**config.mk**
```make
export PLATFORM = asap7
export DESIGN_NAME = sw_debounce
export DESIGN_NICKNAME = d
export VERILOG_FILES = /design/src/rtl/sw_debounce_pkg.sv /design/src/rtl/sw_debounce_ch.sv /design/src/rtl/sw_debounce.sv
export SDC_FILE = /design/constraint.sdc
export NUM_CORES = 1
export LEC_CHECK = 0
export BUFFER_PORTS_ARGS = -buffer_cell BUFx2_ASAP7_75t_R
export CORE_MARGIN = 2.5
export CORE_UTILIZATION = 25
export CORNER = TC
export DETAILED_ROUTE_END_ITERATION = 7
export SLEW_MARGIN = 20
export SYNTH_ARGS = -nofsm -noshare
export SYNTH_HDL_FRONTEND = slang
export SYNTH_SLANG_ARGS = --single-unit
```
**constraint.sdc**
```tcl
# times in ps, capacitances in fF
create_clock -name clk -period 390 [get_ports clk]
set_input_delay 58.5 -clock clk [delete_from_list [all_inputs] [get_ports clk]]
set_output_delay 58.5 -clock clk [all_outputs]
set_load 0.5 [all_outputs]
```
**src/rtl/sw_debounce_pkg.sv**
```systemverilog
// Shared types and sizing helper for the slide-switch debouncer.
package sw_debounce_pkg;

   typedef enum logic {DB_IDLE, DB_PENDING} db_state_t;

   localparam int DEFAULT_STABLE_CYCLES = 1_000_000;

   function automatic int cnt_width(input int stable_cycles);
      if (stable_cycles < 1)
         return 1;
      return $clog2(stable_cycles + 1);
   endfunction

endpackage

```
**src/rtl/sw_debounce_ch.sv**
```systemverilog
// One switch channel: 2-FF synchronizer, stability FSM/counter, optional edge pulses.
// Edge pulse registers exist only when SW_DEBOUNCE_EDGE_EN is defined.
module sw_debounce_ch
   import sw_debounce_pkg::*;
#(
   parameter int STABLE_CYCLES = DEFAULT_STABLE_CYCLES
)(
   input  logic clk,
   input  logic rst_n,
   input  logic raw,
   output logic db,
   output logic rise,
   output logic fall
);

   localparam int CW = cnt_width(STABLE_CYCLES);
   localparam logic [CW-1:0] CNT_LAST = CW'(STABLE_CYCLES - 1);

   logic      s1;
   logic      s2;
   db_state_t state;
   logic [CW-1:0] cnt;
   logic      upd;

   always_ff @(posedge clk or negedge rst_n) begin
      if (!rst_n) begin
         s1 <= 1'b0;
         s2 <= 1'b0;
      end else begin
         s1 <= raw;
         s2 <= s1;
      end
   end

   // A single-cycle requirement commits straight from IDLE, so PENDING is never held.
   assign upd = (s2 != db) &&
                (((state == DB_IDLE) && (CNT_LAST == '0)) ||
                 ((state == DB_PENDING) && (cnt == CNT_LAST)));

   always_ff @(posedge clk or negedge rst_n) begin
      if (!rst_n) begin
         state <= DB_IDLE;
         cnt   <= '0;
         db    <= 1'b0;
      end else begin
         case (state)
            DB_IDLE: begin
               if (upd) begin
                  db  <= s2;
                  cnt <= '0;
               end else if (s2 != db) begin
                  state <= DB_PENDING;
                  cnt   <= CW'(1);
               end else begin
                  cnt <= '0;
               end
            end
            DB_PENDING: begin
               if (s2 == db) begin
                  state <= DB_IDLE;
                  cnt   <= '0;
               end else if (upd) begin
                  db    <= s2;
                  cnt   <= '0;
                  state <= DB_IDLE;
               end else begin
                  cnt <= cnt + 1'b1;
               end
            end
            default: begin
               state <= DB_IDLE;
               cnt   <= '0;
            end
         endcase
      end
   end

`ifdef SW_DEBOUNCE_EDGE_EN
   // Pulses line up with the cycle in which the new debounced level is first visible.
   always_ff @(posedge clk or negedge rst_n) begin
      if (!rst_n) begin
         rise <= 1'b0;
         fall <= 1'b0;
      end else begin
         rise <= upd & s2;
         fall <= upd & ~s2;
      end
   end
`else
   assign rise = 1'b0;
   assign fall = 1'b0;
`endif

endmodule

```
**src/rtl/sw_debounce.sv**
```systemverilog
// Debounces N_SW slide switches in parallel; edge pulses built only with SW_DEBOUNCE_EDGE_EN.
module sw_debounce
   import sw_debounce_pkg::*;
#(
   parameter int N_SW          = 16,
   parameter int STABLE_CYCLES = DEFAULT_STABLE_CYCLES
)(
   input  logic            clk,
   input  logic            rst_n,
   input  logic [N_SW-1:0] sw_raw,
   output logic [N_SW-1:0] sw_db,
   output logic [N_SW-1:0] sw_rise,
   output logic [N_SW-1:0] sw_fall
);

   for (genvar i = 0; i < N_SW; i++) begin : g_ch
      sw_debounce_ch #(
         .STABLE_CYCLES(STABLE_CYCLES)
      ) u_ch (
         .clk  (clk),
         .rst_n(rst_n),
         .raw  (sw_raw[i]),
         .db   (sw_db[i]),
         .rise (sw_rise[i]),
         .fall (sw_fall[i])
      );
   end

endmodule
```
==> results of run 1 <==
-- critical path, stage by stage (launching register included) --
cell and delay, ps:
DFFASRHQNx1 73, OR5x1 74, OR4x1 60, OR4x1 67
XOR2x2 46, AND2x4 18
-- worst max path at each step --
| stage | start | end | slack, ps |
|---|---|---|---|
| floorplan | g_ch[9].u_ch.cnt[0] | g_ch[9].u_ch.cnt[16] | 56 |
| global placement | g_ch[9].u_ch.cnt[1] | g_ch[9].u_ch.cnt[16] | 40 |
| detailed placement | g_ch[9].u_ch.cnt[1] | g_ch[9].u_ch.cnt[16] | 39 |
| CTS | g_ch[9].u_ch.cnt[1] | g_ch[9].u_ch.cnt[16] | 33 |
| global route | g_ch[9].u_ch.cnt[1] | g_ch[9].u_ch.cnt[16] | 25 |
| finish | g_ch[9].u_ch.cnt[1] | g_ch[9].u_ch.cnt[16] | 33 |
-- power breakdown --
group	leakage, nW	switching (mW)	internal (mW)
sequential	56.3	0.0141	0.692
combinational	126	0.0803	0.0354
clock	15.5	0.417	0.531
total	198	0.512	1.26
-- synthesized netlist by cell type, types with 33 or more instances --
| master | n |
|---|---|
| INVx1 | 106 |
| OR3x1 | 126 |
| DFFASRHQNx1 | 384 |
| XOR2x2 | 56 |
| BUFx2 | 67 |
| OAI21x1 | 61 |
| OR2x2 | 78 |
| NAND2x1 | 219 |
| OR5x1 | 44 |
| AND3x1 | 237 |
| AND2x2 | 66 |
| OA21x2 | 33 |
| NOR2x1 | 37 |
| OR4x1 | 86 |
-- through the flow --
stage | util [%] | cells
2_1_floorplan | - | 2115
3_3_place_gp | 27.6 | 2388
3_5_place_dp | 27.6 | 2388
4_1_cts | 29.0 | 2482
5_1_grt | 29.0 | 2482
6_report | 29.0 | 2482
-- placed cells by master, fill, tap and decap left out, types with 66 or more instances in the layout --
cell	synthesis	routed
DFFASRHQNx1	384	384
TIEHIx1	1	384
AND3x1	237	237
NAND2x1	219	219
OR3x1	126	126
INVx1	106	106
BUFx2	67	89
OR4x1	86	86
OR2x2	78	78
AND2x2	66	66
-- sequential cells by signal, indices dropped and copies added (netlist names) --
register         cells
g_ch.u_ch.db        16
g_ch.u_ch.s1        16
g_ch.u_ch.s2        16
g_ch.u_ch.state     16
g_ch.u_ch.cnt      320
-- cell families (layout without fill, tap and decap cells) --
logic type	count (synthesis)	after routing	synth area share, %
AO/OA/AOI/OAI	120	120	5.04
XOR/XNOR	75	75	4.50
AND/OR/NAND/NOR	930	930	31.8
flip-flops	384	384	54.4
other	2	416	0.0327
buffers and inverters	190	256	4.18
-- per-layer routing --
metal  track usage, %  up-vias
M2               8.37     9441
M5              0.809        0
M4              0.763       76
M6                  0        0
M7                  0        -
M3               6.83      441
M1                  -     6308
-- area by class of cell --
type,instances,area (sq um)
Clock buffer,42,10.0
Fill cell,4746,752
Clock inverter,2,0.437
Multi-Input combinational cell,1125,111
Timing Repair Buffer,106,8.34
Sequential cell,384,146
Tie cell,416,18.2
Tap cell,301,8.78
Inverter,106,4.64
==> results.json, run 1 <==
{
  "synth_top_area_share_pct": 54.4,
  "worstMarginPinSlew_ps": 157,
  "reg2regPathDepth": 5,
  "grt_pass1_wl_mm": 6.93,
  "cts_tree": "done",
  "grt_pass1_vias": 14700,
  "num_vias": 16300,
  "ys_seq_area_share_pct": 54.4,
  "cp.required_ps": 469,
  "dp_hpwl_mm": 2.80,
  "h-tree-depth": 1,
  "slew_headroom_pct": 51.1,
  "period_minus_slack_ps": 357,
  "critPathArrivalTime_ps": 436,
  "wl_per_cell_um": 1.70,
  "final_nets": 2181,
  "hold_viol": 0,
  "synth_area_leaders": "DFFASRHQNx1, AND3x1, NAND2x1",
  "grt_max_degree": 89,
  "clk_latency_ps": 99,
  "holdWs_ps": 6.77,
  "dp_slack_ps": 39.3,
  "hold_buffers": 50,
  "post-route-drc-count": 0,
  "synth_seq_cells": 384,
  "dieArea_sq_mm": 0.00142,
  "hp-class": "input pin to asynchronous set/reset pin",
  "portBuffers": 33,
  "syn_area_per_cell_sq_um": 0.157,
  "postSynthCellCount": 1701,
  "post_cts_resized": 0,
  "drive_above_1_share_pct": 19.5,
  "leakage_nw": 198,
  "rows": 120,
  "wl_m3_mm": 2.05,
  "tns_ps": 0,
  "fin_crit_sh_pct": 91.6,
  "synth-main-ff-cell": "DFFASRHQNx1",
  "die-height_um": 37.7,
  "place_area_sq_um": 293,
  "synth_area_sq_um": 268,
  "drt_iter0_drc": 355,
  "crit_type": "flip-flop to flip-flop",
  "r2r_end": "g_ch[9].u_ch.cnt[16]",
  "fmax_mhz": 2800,
  "root_buffer": "BUFx8",
  "drv_slew": 0,
  "rsz0062_at_grt": "no",
  "setup_slack_ps": 32.9,
  "synth_top_cell_by_area": "DFFASRHQNx1",
  "area_delta_synth_final_pct": 14.6,
  "place.gp.congestion": 0.520,
  "setup_viol": 0,
  "cp-end-kind": "flip-flop",
  "finClkSkew_ps": 10.3,
  "wl_m2_mm": 1.80,
  "yosys.cell_types.count": 29,
  "start_kind": "flip-flop",
  "cts.clk_slew.worst_paths_ps": 16,
  "die_x_um": 37.7,
  "floorplan.initialDensity_pct": 25.3,
  "fin_area_sq_um": 307,
  "finalPower_mw": 1.77,
  "clock-sinks": 384,
  "io-pin-count": 66,
  "firstDrtPassIters": 3,
  "grt_overflow": 0,
  "pwr_density_cell_mw_per_mm2": 5770,
  "cts_setup_buffers": 0,
  "avgViaCountPerCell": 6.55,
  "grt.total_usage_pct": 3.44,
  "m4_length_um": 248,
  "n_antenna_cell": 0,
  "vdd_drop_max_uv": 5080,
  "yosysWarnings": 1,
  "rrSetupSlack_ps": 33,
  "cts-buffers-inserted": 24,
  "ant_nets": 0,
  "maxCapViolCount": 0,
  "drt-total-wl_mm": 4.21,
  "crit_fanout": 8,
  "status": "finished, final reports clean",
  "highest-signal-layer": "M5",
  "synthArstFlopShare_pct": 100,
  "r2r_start": "g_ch[9].u_ch.cnt[1]",
  "core_area_sq_mm": 0.00106,
  "cts_max_path_buffers": 3
}
Power figures use the tool's default switching activity.
==> inputs of run 2 (changes only) <==
--- a/config.mk
+++ b/config.mk
@@ -5,6 +5,7 @@
 export SDC_FILE = /design/constraint.sdc
 export NUM_CORES = 1
 export LEC_CHECK = 0
+export ABC_AREA = 1
 export BUFFER_PORTS_ARGS = -buffer_cell BUFx2_ASAP7_75t_R
 export CORE_MARGIN = 2.5
 export CORE_UTILIZATION = 25
==> run 2 against run 1 <==
Net effect: wire length grew 12%; highest routed layer unchanged; die area grew 18%; final area rose by 18%; non-clock buffer count fell by 11; count of clock-buffer cells in the layout shrank 5; largest power group unchanged; area after synthesis increased by 21%.
==> results.json, run 2 <==
{
  "start_kind": "flip-flop",
  "die-height_um": 41.0,
  "grt_pass1_vias": 17000,
  "fillerInstances": 5779,
  "drt-total-wl_mm": 4.73,
  "syn_area_per_cell_sq_um": 0.145,
  "synth-main-ff-cell": "DFFASRHQNx1",
  "fmax_mhz": 3130,
  "root_buffer": "BUFx8",
  "dp_hpwl_mm": 3.32,
  "post-route-drc-count": 0,
  "cts_max_path_buffers": 3,
  "hold_viol": 0,
  "yosys.cell_count.top_type": "NOR2x1",
  "pwr_density_cell_mw_per_mm2": 4840,
  "synthTopCellsByCount": "NOR2x1, DFFASRHQNx1, INVx1",
  "synth_top_cell_by_area": "DFFASRHQNx1",
  "grt_pass1_wl_mm": 7.94,
  "die_x_um": 41.0,
  "period_minus_slack_ps": 319,
  "leakage_nw": 230,
  "firstDrtPassIters": 4,
  "slew_headroom_pct": 38.1,
  "final_nets": 2715,
  "vdd_drop_max_uv": 3040,
  "clock-sinks": 384,
  "h-tree-depth": 1,
  "setup_slack_ps": 70.9,
  "grt_max_degree": 68,
  "cp.required_ps": 464,
  "ant_nets": 0,
  "layout_commonest_cell": "NOR2x1",
  "maxCapViolCount": 0,
  "dieArea_sq_mm": 0.00168,
  "cts_setup_buffers": 0,
  "critPathArrivalTime_ps": 393,
  "ys_seq_area_share_pct": 44.9,
  "tns_ps": 0,
  "drive_above_1_share_pct": 17.4,
  "p_int_mw": 1.23,
  "clk_latency_ps": 97,
  "rows": 132,
  "avgViaCountPerCell": 5.94,
  "swShare_pct": 30.1,
  "grt.total_usage_pct": 3.40,
  "crit_fanout": 6,
  "max_flop_register": "g_ch.u_ch.cnt",
  "n_antenna_cell": 0,
  "synth_top_area_share_pct": 44.9,
  "place.gp.congestion": 0.526,
  "dp_slack_ps": 69.2,
  "final_cell_mix": "NOR2x1, DFFASRHQNx1, TIEHIx1, INVx1, NAND2x1",
  "rsz0062_at_grt": "no",
  "yosysWarnings": 1,
  "yosys.cell_types.count": 31,
  "drv_slew": 0,
  "cp-end-kind": "flip-flop",
  "fin_crit_sh_pct": 81.8,
  "portBuffers": 33,
  "synth_seq_cells": 384,
  "p_sw_mw": 0.529,
  "synth_area_sq_um": 324,
  "status": "finished, final reports clean",
  "core_area_sq_mm": 0.00128,
  "seqPwrFrac_pct": 40.0,
  "comb_power_share_pct": 7.4,
  "setup_viol": 0,
  "cts_tree": "done",
  "crit_type": "flip-flop to flip-flop",
  "grt_overflow": 0,
  "regArea_sq_um": 146,
  "synth_area_leaders": "DFFASRHQNx1, NOR2x1, NAND2x1",
  "p_clk_share_pct": 52.6,
  "cts.clk_slew.worst_paths_ps": 17,
  "synthArstFlopShare_pct": 100,
  "area_delta_synth_final_pct": 12.0,
  "floorplan.initialDensity_pct": 25.3,
  "wl_per_cell_um": 1.56,
  "drt_iter0_drc": 279,
  "postSynthCellCount": 2228,
  "largest_reg_flops": 320,
  "io-pin-count": 66,
  "num_vias": 18100,
  "worstMarginPinSlew_ps": 198,
  "multiInputGateArea_sq_um": 159,
  "cts-buffers-inserted": 24,
  "hp-class": "input pin to asynchronous set/reset pin",
  "finClkSkew_ps": 10.8
}
==> run 2: changes by cell type in the layout (fill, tap and decap cells not counted), moves of 44 or more <==
| cell | previous run | this run |
|---|---|---|
| AOI21x1 | 6 | 66 |
| NOR3x1 | 6 | 108 |
| OR4x1 | 86 | 8 |
| AND3x1 | 237 | 61 |
| INVx1 | 106 | 313 |
| OR5x1 | 44 | 0 |
| OR2x2 | 78 | 6 |
| NOR2x1 | 37 | 461 |
| OR3x1 | 126 | 20 |
| XOR2x2 | 56 | 104 |
| NAND3x1 | 3 | 67 |
==> run 2: metrics by stage <==
stage	util, %	hold WS [ps]	cell area, sq um	power (mW)	instances
5_1_grt	28.3	3.02	363	1.83	3043
3_5_place_dp	27.3	47.3	349	0.841	2948
3_3_place_gp	27.3	46.7	349	0.841	2948
6_report	28.3	10.6	363	1.76	3043
2_1_floorplan	-	37.3	342	0.816	2642
4_1_cts	28.3	0.0755	363	1.79	3043
==> run 2: kinds of logic after synthesis <==
logic type / count (synthesis) / share of synthesized area, %
xor+xnor: 156 / 7.72
compound gates: 178 / 6.05
other cells: 2 / 0.0270
buf+inv: 380 / 6.12
flops: 384 / 44.9
simple gates: 1128 / 35.2
==> run 2: area by class of cell <==
type / count / area share, %
Tap cell: 331 / 2.66
Inverter: 314 / 3.79
Clock inverter: 4 / 0.104
Clock buffer: 37 / 2.60
Multi-Input combinational cell: 1462 / 43.7
Sequential cell: 384 / 40.1
Tie cell: 416 / 5.01
Timing Repair Buffer: 95 / 2.06
==> run 2: worst paths after layout <==
path / start / to / slack, ps / cells past startpoint
max in group asynchronous: rst_n / g_ch[7].u_ch.cnt[13] / 241 / 4
worst min register to register: g_ch[11].u_ch.s1 / g_ch[11].u_ch.s2 / 43 / 1
worst min-delay path: rst_n / g_ch[3].u_ch.cnt[17] / 11 / 3
min in group clk: sw_raw[14] / g_ch[14].u_ch.s1 / 11 / 4
worst max register to register: g_ch[9].u_ch.cnt[0] / g_ch[9].u_ch.cnt[16] / 71 / 7
worst max-delay path: g_ch[9].u_ch.cnt[0] / g_ch[9].u_ch.cnt[16] / 71 / 7
==> run 2: critical path, stage by stage, from the launching register on <==
cell and delay, ps:
DFFASRHQNx1 71, NOR2x2 26, NAND2x1 28, NOR2x1 35, NAND2x1 45, NOR2x1 39
XOR2x2 39, NOR2x1 10
==> run 2: power groups by stage <==
stage,registers [mW],clock network (mW),logic [mW]
after detailed placement,0.719,0,0.122
after CTS,0.703,0.952,0.131
after global routing,0.702,0.987,0.142
after global placement,0.719,0,0.121
final,0.702,0.924,0.131
after floorplan,0.718,0,0.0977
==> run 2: metal layers <==
metal	GRT usage (%)	up-vias	routed length [um]
M1	-	7316	-
M2	8.25	10300	2070
M3	6.87	359	2310
M4	0.740	78	230
M5	0.642	0	122
M6	0	0	0
M7	0	-	0
==> run 2: repair_timing <==
action | 4_1_cts | 5_1_grt
hold buffers | 54 | 0
setup endpoints to repair | 0 | 0
resized for setup | 0 | 0
endpoints found under the hold margin | 87 | 0
==> inputs of run 3 (changes only) <==
==> constraint.sdc (replaced) <==
# times in ps, capacitances in fF
create_clock -name clk -period 325 [get_ports clk]
set_input_delay 48.75 -clock clk [delete_from_list [all_inputs] [get_ports clk]]
set_output_delay 48.75 -clock clk [all_outputs]
set_load 0.5 [all_outputs]
==> run 3 against run 2 <==
Net effect: critical path depth is the same; via count grew 1.1%; clock skew shrank 0.46 ps; maximum frequency grew 5.0%; worst setup slack lost 50 ps; die area is the same; count of clock-buffer cells in the layout grew 4; register-to-register slack lost 50 ps; combinational power grew 23%; first-iteration DRC count grew 16%; non-clock buffer count grew 39; final area grew 0.90%; largest cell class unchanged.
==> results.json, run 3 (synthesis results as in run 2) <==
{
  "setup_viol": 0,
  "fin_util_pct": 28.6,
  "firstDrtPassIters": 3,
  "hp-class": "input pin to flip-flop",
  "tns_ps": 0,
  "num_vias": 18300,
  "layout_commonest_cell": "NOR2x1",
  "status": "finished, final reports clean",
  "fin_crit_sh_pct": 93.5,
  "h-tree-depth": 1,
  "fin_area_sq_um": 366,
  "worstMarginPinSlew_ps": 216,
  "cp.required_ps": 395,
  "wl_per_cell_um": 1.53,
  "root_buffer": "BUFx8",
  "drive_above_1_share_pct": 18.7,
  "slew_headroom_pct": 32.5,
  "dp.cells": 2974,
  "rows": 132,
  "start_kind": "flip-flop",
  "floorplan.initialDensity_pct": 25.3,
  "clk_latency_ps": 99,
  "finalPower_mw": 2.11,
  "fmax_mhz": 3290,
  "drt_iter0_drc": 324,
  "place.gp.congestion": 0.528,
  "crit_type": "flip-flop to flip-flop",
  "drt-total-wl_mm": 4.73,
  "grt_pass1_vias": 17600,
  "critPathArrivalTime_ps": 373,
  "n_antenna_cell": 0,
  "die-height_um": 41.0,
  "max_flop_register": "g_ch.u_ch.cnt",
  "post-route-drc-count": 0,
  "cts_setup_buffers": 0,
  "crit_fanout": 5,
  "setup_slack_ps": 21.2,
  "ant_nets": 0,
  "final_nets": 2755,
  "grt_max_degree": 56,
  "cp-end-kind": "flip-flop",
  "hold_viol": 0,
  "grt_overflow": 0,
  "vdd_drop_max_uv": 3310,
  "dp_slack_ps": 24.5,
  "dieArea_sq_mm": 0.00168,
  "largest_reg_flops": 320,
  "period_minus_slack_ps": 304,
  "rsz0062_at_grt": "no",
  "portBuffers": 33,
  "holdWs_ps": 17.1,
  "area_delta_synth_final_pct": 13.0,
  "clock-sinks": 384,
  "pwr_density_cell_mw_per_mm2": 5760,
  "core_area_sq_mm": 0.00128,
  "instances_no_fill": 3085,
  "cts_max_path_buffers": 3,
  "dp_hpwl_mm": 3.35,
  "leakage_nw": 236,
  "final_cell_mix": "NOR2x1, DFFASRHQNx1, TIEHIx1, INVx1, NAND2x1",
  "cts.clk_slew.worst_paths_ps": 17,
  "drv_slew": 0,
  "maxCapViolCount": 0,
  "finClkSkew_ps": 10.4,
  "die_x_um": 41.0,
  "cts_tree": "done",
  "cts-buffers-inserted": 25,
  "place_area_sq_um": 352,
  "grt_pass1_wl_mm": 8.09,
  "io-pin-count": 66,
  "avgViaCountPerCell": 5.92,
  "grt.total_usage_pct": 3.44
}
run 3: power breakdown:
group          leakage, nW  internal, mW  switching [mW]
clock                 14.9         0.608           0.500
combinational          164        0.0401           0.121
sequential            56.3         0.830          0.0128
total                  236          1.48           0.634
run 3: final cells by class:
class,count,area (sq um)
well taps,331,9.65
inverters,314,13.7
tie cells,416,18.2
multi-input cells,1462,159
flip-flops and latches,384,146
repair buffers,134,10.7
fillers,5769,915
clock inverters,3,0.292
clock buffers,41,9.58
run 3: critical path: stages (launching register included):
cell	delay (ps)
DFFASRHQNx1	65
NOR2x1	35
NAND2x1	37
NOR2x1	34
NAND3x1	41
INVx1	22
AO21x1	27
AOI21x1	12
run 3: repair_timing:
| item | CTS | global route |
|---|---|---|
| hold endpoints to repair | 65 | 0 |
| gates resized for setup | 0 | 0 |
| hold buffers | 67 | 0 |
run 3: worst paths after layout:
path / slack (ps) / from / to / depth (start not counted)
max: 21 / g_ch[8].u_ch.cnt[0] / g_ch[8].u_ch.cnt[16] / 7
min: 17 / sw_raw[0] / g_ch[0].u_ch.s1 / 5
max reg2reg: 21 / g_ch[8].u_ch.cnt[0] / g_ch[8].u_ch.cnt[16] / 7
min reg2reg: 39 / g_ch[10].u_ch.s1 / g_ch[10].u_ch.s2 / 1
max in group asynchronous: 215 / rst_n / g_ch[12].u_ch.s1 / 4
min in group asynchronous: 20 / rst_n / g_ch[4].u_ch.cnt[2] / 4
run 3: metal layers:
layer	up-vias	GRT usage (%)	wire (um)
M1	7398	-	-
M2	10500	8.34	2120
M3	336	6.97	2270
M4	82	0.765	233
M5	0	0.612	113
M6	0	0	0
M7	-	0	0
